## config.mk

```make
export PLATFORM = asap7
export DESIGN_NAME = seq_det_ctrl
export DESIGN_NICKNAME = d
export VERILOG_FILES = /design/src/rtl/seq_det_ctrl.sv
export SDC_FILE = /design/constraint.sdc
export NUM_CORES = 1
export LEC_CHECK = 0
export BUFFER_PORTS_ARGS = -buffer_cell BUFx2_ASAP7_75t_R
export CORE_ASPECT_RATIO = 0.6
export CORE_MARGIN = 3
export CORE_UTILIZATION = 41
export CORNER = WC
export DETAILED_ROUTE_END_ITERATION = 10
export GPL_TIMING_DRIVEN = 0
export SYNTH_ARGS = -nofsm -noshare
export SYNTH_HDL_FRONTEND = slang
export SYNTH_SLANG_ARGS = --single-unit
```

## constraint.sdc

```tcl
# times in ps, capacitances in fF
create_clock -name clk -period 550 [get_ports clk]
set_input_delay 55 -clock clk [delete_from_list [all_inputs] [get_ports clk]]
set_output_delay 55 -clock clk [all_outputs]
set_load 10 [all_outputs]
```

## src/rtl/seq_det_ctrl.sv

```systemverilog
// seq_det_ctrl -- serial 4-bit pattern detector with run control.
//
// A run is armed with start, consumes din on din_valid cycles, and pulses
// match (registered, one cycle after the completing bit) whenever the last
// four accepted bits equal the configured pattern. When a non-zero
// threshold is reached, done pulses together with that match and the FSM
// passes through a one-cycle DONE state back to IDLE.
//
// Optional build macro: SEQ_DET_NONOVERLAP_EN
//   defined   -> a match clears history/fill (non-overlapping detection)
//   undefined -> history is kept after a match (overlapping detection)
//
// Ports:
//   clk            in   rising-edge clock
//   rst            in   asynchronous, active-low reset
//   start          in   arm detection (IDLE only)
//   stop           in   abort detection (RUN only), beats a same-cycle bit
//   cfg_we         in   load cfg_pattern/cfg_threshold (IDLE only)
//   cfg_pattern    in   [3:0] target sequence, bit 3 = oldest bit
//   cfg_threshold  in   [CNT_W-1:0] matches that end a run, 0 = unlimited
//   din_valid      in   din is sampled this cycle
//   din            in   serial data bit
//   busy           out  high while in RUN
//   match          out  one-cycle pulse per detected pattern
//   match_count    out  [CNT_W-1:0] saturating matches since last start
//   done           out  one-cycle pulse when the threshold is reached
module seq_det_ctrl #(
  parameter int CNT_W = 8
) (
  input  logic             clk,
  input  logic             rst,
  input  logic             start,
  input  logic             stop,
  input  logic             cfg_we,
  input  logic [3:0]       cfg_pattern,
  input  logic [CNT_W-1:0] cfg_threshold,
  input  logic             din_valid,
  input  logic             din,
  output logic             busy,
  output logic             match,
  output logic [CNT_W-1:0] match_count,
  output logic             done
);

  typedef enum logic [1:0] {
    IDLE = 2'd0,
    RUN  = 2'd1,
    DONE = 2'd2
  } state_t;

  localparam logic [CNT_W-1:0] CNT_MAX   = '1;
  localparam logic [3:0]       PAT_RESET = 4'b1010;

  state_t           state_reg, state_next;
  logic [3:0]       pattern_reg, pattern_next;
  logic [CNT_W-1:0] threshold_reg, threshold_next;
  logic [3:0]       hist_reg, hist_next;
  logic [2:0]       fill_reg, fill_next;
  logic [CNT_W-1:0] count_reg, count_next;
  logic             match_reg, match_next;
  logic             done_reg, done_next;

  // Candidate post-shift values for the current din_valid cycle.
  logic [3:0]       hist_shift;
  logic [2:0]       fill_inc;
  logic [CNT_W-1:0] count_inc;

  assign hist_shift = {hist_reg[2:0], din};
  assign fill_inc   = (fill_reg == 3'd4) ? 3'd4 : fill_reg + 3'd1;
  assign count_inc  = (count_reg == CNT_MAX) ? count_reg : count_reg + 1'b1;

  always_ff @(posedge clk or negedge rst) begin
    if (!rst) begin
      state_reg     <= IDLE;
      pattern_reg   <= PAT_RESET;
      threshold_reg <= '0;
      hist_reg      <= '0;
      fill_reg      <= '0;
      count_reg     <= '0;
      match_reg     <= 1'b0;
      done_reg      <= 1'b0;
    end else begin
      state_reg     <= state_next;
      pattern_reg   <= pattern_next;
      threshold_reg <= threshold_next;
      hist_reg      <= hist_next;
      fill_reg      <= fill_next;
      count_reg     <= count_next;
      match_reg     <= match_next;
      done_reg      <= done_next;
    end
  end

  always_comb begin
    state_next     = state_reg;
    pattern_next   = pattern_reg;
    threshold_next = threshold_reg;
    hist_next      = hist_reg;
    fill_next      = fill_reg;
    count_next     = count_reg;
    match_next     = 1'b0;
    done_next      = 1'b0;

    case (state_reg)
      IDLE: begin
        if (cfg_we) begin
          pattern_next   = cfg_pattern;
          threshold_next = cfg_threshold;
        end
        // Config written in the same cycle lands on the same edge as the
        // transition, so the new run already sees the new values.
        if (start) begin
          state_next = RUN;
          hist_next  = '0;
          fill_next  = '0;
          count_next = '0;
        end
      end

      RUN: begin
        if (stop) begin
          // The same-cycle bit is dropped entirely.
          state_next = IDLE;
        end else if (din_valid) begin
          hist_next = hist_shift;
          fill_next = fill_inc;
          if ((fill_inc == 3'd4) && (hist_shift == pattern_reg)) begin
            match_next = 1'b1;
            count_next = count_inc;
`ifdef SEQ_DET_NONOVERLAP_EN
            hist_next  = '0;
            fill_next  = '0;
`endif
            if ((threshold_reg != '0) && (count_inc == threshold_reg)) begin
              state_next = DONE;
              done_next  = 1'b1;
            end
          end
        end
      end

      DONE: begin
        state_next = IDLE;
      end

      default: begin
        state_next = IDLE;
      end
    endcase
  end

  assign busy        = (state_reg == RUN);
  assign match       = match_reg;
  assign done        = done_reg;
  assign match_count = count_reg;

endmodule

```

After elaboration in Yosys (flattened, before gate mapping)
Index checks and enable logic that the tools add are counted.
{"block": "totals", "register_bits": 30, "input_bits": 19, "output_inout_bits": 11, "word_cells": 62}
{"block": "classes", "add_sub_neg": 2, "n_eq_ne": 13, "muxes": 30, "n_reduce_logical": 9}
{"cell": "$mux W8", "count": 5}
{"cell": "$mux W3", "count": 7}
{"cell": "$pmux W8 S2", "count": 1}
{"cell": "$pmux W3 S2", "count": 2}
{"cell": "$mux W2", "count": 5}
{"cell": "$mux W1", "count": 9}
{"cell": "$add A8 B1 Y8 const B", "count": 1}
{"cell": "$eq A8 B8 Y1", "count": 1}
{"cell": "$eq A8 B8 Y1 const B", "count": 1}
{"cell": "$reduce_and A4 Y1", "count": 2}
{"cell": "$reduce_bool A8 Y1", "count": 1}
{"cell": "$eq A3 B3 Y1 const B", "count": 2}
{"cell": "$ne A2 B2 Y1 const B", "count": 3}
{"cell": "$ne A3 B2 Y1 const B", "count": 2}
{"cell": "$reduce_and A5 Y1", "count": 1}
{"cell": "$eq A4 B4 Y1", "count": 1}
{"cell": "$pmux W2 S2", "count": 1}
{"cell": "$add A3 B1 Y3 const B", "count": 1}
{"cell": "$ne A3 B3 Y1 const B", "count": 1}
{"cell": "$eq A2 B1 Y1 const B", "count": 1}
{"cell": "$logic_and A1 B1 Y1", "count": 2}
{"cell": "$logic_not A2 Y1", "count": 1}
{"cell": "$ne A2 B1 Y1 const B", "count": 1}
{"cell": "$reduce_and A2 Y1", "count": 1}
{"cell": "$reduce_bool A2 Y1", "count": 1}

Logic depth before layout (Yosys ltp)
Gate-level depths: netlist of run 1.
{"block": "depth", "ltp_word": 9, "ltp_mapped": 8, "ltp_nobuf": 6}

Least setup slack after synthesis of run 1
Ideal clock, no wire load.
{"block": "synth_path", "path_type": "reg2reg", "from": "register count_reg[5] (netlist: match_count[5])", "to": "register state_reg[0]", "setup_time_ps": 37.5, "arrival_ps": 439.3, "required_ps": 512.5, "setup_slack_ps": 73.2, "path_stages_with_launch": 8, "path_buffers": 1, "synth_period_minus_slack_ps": 476.8, "path_cell_list": "DFFASRHQNx1 -> BUFx2 -> INVx1 -> AOI21x1 -> OA211x2 -> OR3x1 -> AND4x1 -> AOI21x1"}
{"block": "synth_between", "elab_chain_cells": 6, "elab_cells_between_ends": 7, "cone_classes": "add/sub (1); eq/ne (3); mux (1); reduce/logical (2)"}
{"item": "from (decl)", "line_no": "59", "rtl": "logic [CNT_W-1:0] count_reg, count_next;"}
{"item": "from (signal assigned)", "line_no": "88", "rtl": "count_reg <= count_next;"}
{"item": "$add A8 B1 Y8 / $eq A8 B8 Y1 (equally long branches)", "line_no": "70", "rtl": "assign count_inc = (count_reg == CNT_MAX) ? count_reg : count_reg + 1'b1;"}
{"item": "$mux W8 *", "line_no": "70"}
{"item": "$eq A8 B8 Y1 *", "line_no": "134", "rtl": "if ((threshold_reg != '0) && (count_inc == threshold_reg)) begin"}
{"item": "$logic_and A1 B1 Y1 *", "line_no": "134"}
{"item": "$ne A3 B2 Y1 (no line) *"}
{"item": "$reduce_and A4 Y1 (no line) *"}
{"item": "to (signal assigned)", "line_no": "83", "rtl": "state_reg <= state_next;"}
{"item": "to (decl)", "line_no": "54", "rtl": "state_t state_reg, state_next;"}
Every way passes the cells marked *; elsewhere a longest branch is shown, timed or not.
A chain may end at the register's enable or synchronous reset.

Final worst setup path of run 1
{"block": "layout_path", "from": "register count_reg[1] (netlist: match_count[1])", "to": "register done_reg (netlist: done)"}
{"block": "layout_between", "elab_chain_cells": 9, "elab_cells_between_ends": 10, "cone_classes": "add/sub (1); eq/ne (2); mux (6); reduce/logical (1)"}
{"item": "$add A8 B1 Y8 / $eq A8 B8 Y1 (equally long branches)", "line_no": "70"}
{"item": "$mux W8 *", "line_no": "70"}
{"item": "$eq A8 B8 Y1 *", "line_no": "134"}
{"item": "$logic_and A1 B1 Y1 *", "line_no": "134"}
{"item": "$mux W1 *", "line_no": "134"}
{"item": "$mux W1 *", "line_no": "127", "rtl": "if ((fill_inc == 3'd4) && (hist_shift == pattern_reg)) begin"}
{"item": "$mux W1 *", "line_no": "124", "rtl": "end else if (din_valid) begin"}
{"item": "$mux W1 *", "line_no": "121", "rtl": "if (stop) begin"}
{"item": "$mux W1 *", "line_no": "104", "rtl": "case (state_reg)"}
{"item": "named net done_next", "line_no": "61", "rtl": "logic done_reg, done_next;"}
{"item": "to (signal assigned)", "line_no": "90", "rtl": "done_reg <= done_next;"}
{"item": "to (decl)", "line_no": "61"}
Mark *: on every way through the listed nets, which the timed path passes. The rest lies on a longest branch.

==> results by group, run 1 <==
Clock tree
  – TritonCTS Buffers: 5
  – CTS tree: done
  – Cell at the root of the clock tree: BUFx2_ASAP7_75t_R
  – Clk buf depth: 2
  – Worst-skew pair later-pin latency: 74 ps
  – TritonCTS Sinks: 30
  – CTS clk-pin slew, worst paths: 44 ps
  – Number of levels in the clock H-tree: 2
  – Post-CTS setup repair buffer count: 0
  – Post-cts resize count: 0

Worst setup path
  – Launch point of the worst reg-to-reg path: match_count[1]$_DFFE_PN0P_
  – Kind of launch point of the worst setup path: flip-flop
  – Register-to-register setup slack: 60 ps
  – Arrival time of the worst setup path: 535 ps
  – Required time of the worst setup path: 595 ps
  – Critical setup path kind: flip-flop to flip-flop
  – Maximum fanout along the worst path: 8
  – Length in cells of the worst reg-to-reg path: 7
  – Critical register-to-register path endpoint: done$_DFF_PN0_
  – Kind of end point of the critical path: flip-flop

Place
  – # placed instances: 288
  – Half-perimeter wire length of the detailed placement result: 450 um
  – Setup WS pre-CTS: 68.3 ps
  – Number of buffers inserted by port buffering: 29
  – Global placement routability congestion: 0.523

Yosys
  – Distinct cell type count after synthesis: 31
  – Sequential element share of the synthesized area: 0.440
  – Share of the synthesized area in the top cell type: 0.440
  – Number of cells produced by synthesis: 188
  – Most common flop cell mapped by yosys: DFFASRHQNx1_ASAP7_75t_R
  – Largest area contributor in the netlist: DFFASRHQNx1_ASAP7_75t_R
  – Async set or reset register ratio after synthesis: 1.00
  – Cells taking the most area after synthesis: DFFASRHQNx1_ASAP7_75t_R (44%), AO21x1_ASAP7_75t_R (8.8%), NOR2x1_ASAP7_75t_R (5.8%)
  – #FFs+latches synth: 30
  – Cell area after technology mapping: 25.8 um^2
  – Synth Area per Inst: 0.137 um^2
  – Yosys warns: 1

Drt
  – 1st-pass router iterations: 4
  – Routed vias: 1,908
  – Residual antenna-violating net count after detailed routing: 0
  – Final routed wire length divided by cell count: 1.86 um
  – DRC marker count from the first detailed-route iteration: 41
  – Number of vias per cell: 6.34
  – Post-detailed-routing wire length: 559 um
  – DRC violation count after routing: 0

STA
  – Setup ws final: 60.4 ps
  – Setup repair after global routing missed its margin: no
  – Max Slew Vio Count: 0
  – Crit path time final: 490 ps
  – Endpoints failing setup: 0
  – Least-Margin Pin Slew: 209 ps
  – Portion of the clock cycle consumed by the worst path in the final layout: 0.890
  – Relative slew margins: 0.346
  – Worst clock skew on the final layout: 6.63 ps
  – Worst Hold Margin: 4.57 ps
  – Max Clk Rate: 2.04 GHz
  – Setup TNS: 0 ps
  – Hold Fails Final Rpt: 0

Layout
  – Filler cells: 338
  – Net count, final: 277
  – Post-Layout Cell Count: 301
  – Number of antenna diodes: 0
  – Share of post-route cells with drive strength above 1: 0.317
  – Area Growth Syn to Fin: 22.4%

Die
  – Die W: 16.2 um
  – Number of top-level pins: 30
  – Area inside the core boundary: 57.9 um^2
  – Die ar.: 197 um^2
  – Initial Util: 0.446
  – Floorplan row count: 21
  – Die Y-Extent: 12.1 um

Run
  – Number of maximum-capacitance violations: 0

Worst hold path
  – Hold path startpoint: cfg_pattern[2]
  – Cell depth of the worst hold path: 2
  – Worst min path class: input port to flip-flop
  – Hold path endpoint: pattern_reg[2]$_DFFE_PN0P_

GRT
  – Wire length of the first global-routing pass: 865 um
  – Global route total overflow: 0
  – Vias in the first global route: 1,672
  – Largest net degree at the start of global routing: 31
  – GR Util All Layers: 0.0341

Run status
  – Outcome: complete, no violations

Pwr
  – Peak supply drop: 3070 uV
  – Power Density: 5290 nW/um^2
  – Power Total: 0.167 mW
  – Static leakage: 314 nW
[layout make-up]
class / count / area (um^2) / area share
Inverter: 23 / 1.01 / 0.0318
Tap cell: 42 / 1.22 / 0.0387
Clock buffer: 8 / 0.816 / 0.0258
Multi-Input combinational cell: 125 / 12.6 / 0.399
Tie cell: 30 / 1.31 / 0.0415
Buffer: 9 / 0.802 / 0.0254
Sequential cell: 30 / 11.4 / 0.360
Timing Repair Buffer: 34 / 2.48 / 0.0784
[timing repair]
action	4_1_cts	5_1_grt
hold endpoints to repair	0	5
setup endpoints to repair	0	0
hold buffers	0	5
[metal layers]
layer,global-route usage,vias up,wire (um)
M5,0.00849,0,17
M7,0,-,0
M2,0.0807,1028,240
M1,-,753,-
M3,0.0526,109,216
M6,0,0,0
M4,0.0272,18,84
[critical path, cell delays in order (launching register included)]
cell,delay (ps)
DFFASRHQNx1_ASAP7_75t_R,133
OR5x1_ASAP7_75t_R,84
BUFx6f_ASAP7_75t_R,38
NAND2x1_ASAP7_75t_R,17
AND2x2_ASAP7_75t_R,34
OA211x2_ASAP7_75t_R,37
AND4x1_ASAP7_75t_R,58
AND4x2_ASAP7_75t_R,58
[stage by stage]
| stage | instance area, um^2 | util |
|---|---|---|
| global placement | 30.4 | 0.526 |
| global route | 31.6 | 0.546 |
| CTS | 31.2 | 0.540 |
| finish | 31.6 | 0.546 |
| detailed placement | 30.4 | 0.526 |
| floorplan | 27.1 | - |
[worst max-delay path by stage]
stage	startpoint	end	slack [ps]	cells after the start
finish	match_count[1]$_DFFE_PN0P_	done$_DFF_PN0_	60	7
detailed placement	match_count[1]$_DFFE_PN0P_	done$_DFF_PN0_	68	7
floorplan	match_count[5]$_DFFE_PN0P_	state_reg[0]$_DFFE_PN0P_	73	7
global placement	match_count[1]$_DFFE_PN0P_	done$_DFF_PN0_	69	7
CTS	match_count[1]$_DFFE_PN0P_	done$_DFF_PN0_	61	7
global route	match_count[1]$_DFFE_PN0P_	done$_DFF_PN0_	46	7
[where the power goes]
part           internal (mW)  leakage, nW  switching, mW  total, mW
Combinational         0.0317          237         0.0388     0.0707
Clock                 0.0193         13.2         0.0166     0.0359
Sequential            0.0501         63.3         0.0105     0.0606
[synthesized netlist by cell type (all sizes together), types with 4 or more instances]
master / number
OR2: 4
BUF: 9
NOR2: 18
AOI21: 4
AND2: 4
OA21: 8
INV: 23
AND4: 9
DFFASRHQN: 30
OA211: 4
XNOR2: 4
AND3: 10
OR3: 11
OAI21: 7
AO21: 27
[cell usage in the layout (no fill, tap or decap), types with 7 or more instances in the layout]
| cell | synthesis | layout |
|---|---|---|
| TIEHIx1_ASAP7_75t_R | 1 | 30 |
| OAI21x1_ASAP7_75t_R | 7 | 7 |
| OR3x1_ASAP7_75t_R | 10 | 10 |
| INVx1_ASAP7_75t_R | 23 | 23 |
| AND3x1_ASAP7_75t_R | 10 | 10 |
| NOR2x1_ASAP7_75t_R | 17 | 17 |
| OA21x2_ASAP7_75t_R | 8 | 8 |
| BUFx2_ASAP7_75t_R | 7 | 47 |
| AO21x1_ASAP7_75t_R | 26 | 26 |
| DFFASRHQNx1_ASAP7_75t_R | 30 | 30 |
| AND4x1_ASAP7_75t_R | 7 | 7 |
[kinds of logic (layout without fill, tap and decap cells)]
group / count (synthesis) / in the layout / share of synthesized area
compound gates: 55 / 55 / 0.217
flops: 30 / 30 / 0.440
xor+xnor: 7 / 7 / 0.0440
simple gates: 63 / 63 / 0.226
buf+inv: 32 / 74 / 0.0700
other cells: 1 / 30 / 0.00169
Power figures use the tool's default switching activity.
==> run 2, diff against run 1 <==
--- a/config.mk
+++ b/config.mk
@@ -5,6 +5,7 @@
 export SDC_FILE = /design/constraint.sdc
 export NUM_CORES = 1
 export LEC_CHECK = 0
+export ABC_AREA = 1
 export BUFFER_PORTS_ARGS = -buffer_cell BUFx2_ASAP7_75t_R
 export CORE_ASPECT_RATIO = 0.6
 export CORE_MARGIN = 3
@@ -12,6 +13,7 @@
 export CORNER = WC
 export DETAILED_ROUTE_END_ITERATION = 10
 export GPL_TIMING_DRIVEN = 0
+export MAX_ROUTING_LAYER = M5
 export SYNTH_ARGS = -nofsm -noshare
 export SYNTH_HDL_FRONTEND = slang
 export SYNTH_SLANG_ARGS = --single-unit
==> run 2 against run 1 <==
Effect of this change:
- worst setup slack got worse by 8.6 ps
- register-to-register slack got worse by 9 ps
- maximum frequency shrank 1.7%
- sequential cell count unchanged
- clock power is 2% higher
- non-clock buffer count down 4
- largest cell class unchanged
==> results by group, run 2 <==
Run status
  – Outcome: complete, no violations

Drt
  – DRC violation count after routing: 0 (unchanged)
  – Detailed-routing wirelength on M2: 260 um (+8.3%)
  – DRC marker count from the first detailed-route iteration: 19 (-54%)
  – 1st-pass router iterations: 4 (unchanged)
  – Routed vias: 1,957 (+2.6%)
  – Residual antenna-violating net count after detailed routing: 0 (unchanged)
  – Detailed-routed wire length on M4: 68 um (-19%)
  – Post-detailed-routing wire length: 590 um (+5.5%)
  – Final routed wire length divided by cell count: 1.86 um (about the same)
  – Routed wl M3: 240 um (+11%)
  – Number of vias per cell: 6.15 (-2.9%)

Layout
  – Post-Layout Cell Count: 318 (+5.6%)
  – Most common cell after layout, fill and taps aside: BUFx2_ASAP7_75t_R
  – Share of post-route cells with drive strength above 1: 0.336 (+0.0192)
  – Core Util, Final: 0.538 (-0.00774)
  – Post-layout instance area: 33.9 um^2 (+7.1%)
  – Filler cells: 382 (+13%)
  – Area Growth Syn to Fin: 21.2%
  – Number of antenna diodes: 0 (unchanged)
  – Net count, final: 292 (+5.4%)
  – Most frequent cells in the layout: BUFx2_ASAP7_75t_R (43), DFFASRHQNx1_ASAP7_75t_R (30), TIEHIx1_ASAP7_75t_R (30), INVx1_ASAP7_75t_R (25), AO21x1_ASAP7_75t_R (18)

STA
  – Hold Fails Final Rpt: 0 (unchanged)
  – Setup ws final: 51.8 ps (-8.58 ps)
  – Max Clk Rate: 2.01 GHz (-1.7%)
  – Setup repair after global routing missed its margin: no
  – Portion of the clock cycle consumed by the worst path in the final layout: 0.906 (+0.0156)
  – Endpoints failing setup: 0 (unchanged)
  – Setup TNS: 0 ps (unchanged)
  – Crit path time final: 498 ps (+8.58 ps)
  – Relative slew margins: 0.325 (-0.0213)
  – Max Slew Vio Count: 0 (unchanged)
  – Least-Margin Pin Slew: 216 ps (+6.80 ps)
  – Worst clock skew on the final layout: 8.09 ps (+1.46 ps)
  – Worst Hold Margin: 6.09 ps (+1.52 ps)

Clock tree
  – Worst-skew pair later-pin latency: 76 ps (+2 ps)
  – TritonCTS Buffers: 5 (unchanged)
  – Number of levels in the clock H-tree: 2 (unchanged)
  – Hold_buf cts: 0 (unchanged)
  – TritonCTS Sinks: 30 (unchanged)
  – Post-cts resize count: 0 (unchanged)
  – CTS tree: done
  – Cell at the root of the clock tree: BUFx2_ASAP7_75t_R
  – Clk buf depth: 2 (unchanged)
  – Post-CTS setup repair buffer count: 0 (unchanged)
  – CTS clk-pin slew, worst paths: 48 ps (+4 ps)

Worst setup path
  – Maximum fanout along the worst path: 7 (-1)
  – Kind of end point of the critical path: flip-flop
  – Most frequent CP cell: NOR2x2_ASAP7_75t_R
  – Arrival time of the worst setup path: 545 ps (+11 ps)
  – Worst path buffer plus inverter count: 0 (-1)
  – Largest incremental delay on the critical path: 127 ps (-5 ps)
  – Critical setup path kind: flip-flop to flip-flop
  – Required time of the worst setup path: 597 ps (+2 ps)
  – Worst-path cell chain: NOR2x2, NAND2x2, NOR2x2, AO21x1, XNOR2x1, NOR2x2, NAND2x2, NOR2x1, AND2x4
  – CP max stage cell: DFFASRHQNx1_ASAP7_75t_R
  – CP top delay family: simple AND/OR/NAND/NOR gates
  – Kind of launch point of the worst setup path: flip-flop

Yosys
  – Cells taking the most area after synthesis: DFFASRHQNx1_ASAP7_75t_R (41%), AO21x1_ASAP7_75t_R (5.6%), NAND2x1_ASAP7_75t_R (5.3%)
  – Async set or reset register ratio after synthesis: 1.00 (unchanged)
  – Number of cells produced by synthesis: 202 (+7.4%)
  – Largest area contributor in the netlist: DFFASRHQNx1_ASAP7_75t_R
  – Most common flop cell mapped by yosys: DFFASRHQNx1_ASAP7_75t_R
  – #FFs+latches synth: 30 (unchanged)
  – Share of the synthesized area in the top cell type: 0.407 (-0.0333)
  – Cell with the most instances after synthesis: DFFASRHQNx1_ASAP7_75t_R
  – Distinct cell type count after synthesis: 30 (-3.2%)
  – Yosys warns: 1 (unchanged)
  – Cell area after technology mapping: 27.9 um^2 (+8.2%)
  – Top cells by instance count after synthesis: DFFASRHQNx1_ASAP7_75t_R (30), INVx1_ASAP7_75t_R (25), AO21x1_ASAP7_75t_R (18)
  – Sequential element share of the synthesized area: 0.407 (-0.0333)
  – Synth Area per Inst: 0.138 um^2 (+0.69%)

Die
  – Die W: 16.7 um (+2.5%)
  – Die Y-Extent: 12.4 um (+2.0%)
  – Die ar.: 206 um^2 (+4.6%)
  – Number of top-level pins: 30 (unchanged)
  – Floorplan row count: 22 (+4.8%)
  – Initial Util: 0.444 (-0.00187)
  – Area inside the core boundary: 62.9 um^2 (+8.6%)

Pwr
  – Power Total: 0.303 mW (+81%)
  – Peak supply drop: 3860 uV (+26%)
  – Power Density: 8950 nW/um^2 (+69%)
  – Static leakage: 330 nW (+5.3%)

GRT
  – Largest net degree at the start of global routing: 31 (unchanged)
  – M3 usage in global routing: 0.0567 (+0.00409)
  – Global route total overflow: 0 (unchanged)
  – Vias in the first global route: 1,718 (+2.8%)
  – GR Util All Layers: 0.0451 (+0.0110)
  – M2 Track Usage GR: 0.0830 (+0.00229)
  – M4 track utilization from global routing: 0.0212 (-0.00599)
  – Wire length of the first global-routing pass: 898 um (+3.8%)
  – Most Used Layer, Global Route: M2

Worst hold path
  – Worst min path class: input port to asynchronous set/reset pin

Place
  – Half-perimeter wire length of the detailed placement result: 479 um (+6.5%)
  – Global placement routability congestion: 0.604 (+15%)
  – Number of buffers inserted by port buffering: 29 (unchanged)
  – Placed standard-cell area: 32.6 um^2 (+7.1%)
  – # placed instances: 304 (+5.6%)
  – Setup WS pre-CTS: 61.4 ps (-6.97 ps)

Run
  – Number of maximum-capacitance violations: 0 (unchanged)
run 2: cell types whose count changed in the layout (fill, tap and decap cells not counted), sizes merged, moves of 5 or more:
cell | before | now
OA21 | 8 | 13
INV | 23 | 29
NAND2 | 3 | 21
AND4 | 9 | 2
AND2 | 4 | 10
AO21 | 27 | 20
OAI21 | 7 | 12
run 2: worst paths after layout:
check                                           startpoint                         end  slack (ps)  depth (start not counted)
worst max-delay path            match_count[0]$_DFFE_PN0P_    state_reg[1]$_DFFE_PN0P_          52                          9
worst min-delay path                                   rst  match_count[4]$_DFFE_PN0P_           6                          1
worst max register to register  match_count[0]$_DFFE_PN0P_    state_reg[1]$_DFFE_PN0P_          52                          9
worst min register to register     hist_reg[2]$_DFFE_PN0P_     hist_reg[2]$_DFFE_PN0P_          87                          1
max in group asynchronous                              rst  pattern_reg[3]$_DFFE_PN1P_         434                          1
min in group clk                            cfg_pattern[3]  pattern_reg[3]$_DFFE_PN1P_           7                          2
run 2: per-layer routing:
layer / vias to the layer above / part of all wire
M7: - / 0
M6: 0 / 0
M5: 0 / 0.034
M4: 22 / 0.12
M3: 93 / 0.41
M2: 1079 / 0.44
M1: 763 / -
run 2: power by group:
part	leakage [nW]	internal (mW)	switching (mW)	total, mW
Clock	13.2	0.0193	0.0174	0.0367
Combinational	251	0.0705	0.0979	0.169
Sequential	66.4	0.0753	0.0222	0.0976
Total	330	0.165	0.138	0.303
run 2: logic make-up after synthesis:
family | after synthesis | share of synthesized area
simple gates | 78 | 0.289
compound gates | 52 | 0.193
buf+inv | 33 | 0.0626
flops | 30 | 0.407
xor+xnor | 8 | 0.0470
other cells | 1 | 0.00157
run 2: layout make-up:
cell class / count / area (um^2) / area share
plain buffers: 4 / 0.379 / 0.0112
clock buffers: 8 / 0.816 / 0.0241
inverters: 29 / 1.37 / 0.0405
multi-input cells: 138 / 14.8 / 0.436
flip-flops and latches: 30 / 11.4 / 0.336
well taps: 44 / 1.28 / 0.0379
tie cells: 30 / 1.31 / 0.0388
repair buffers: 35 / 2.55 / 0.0754
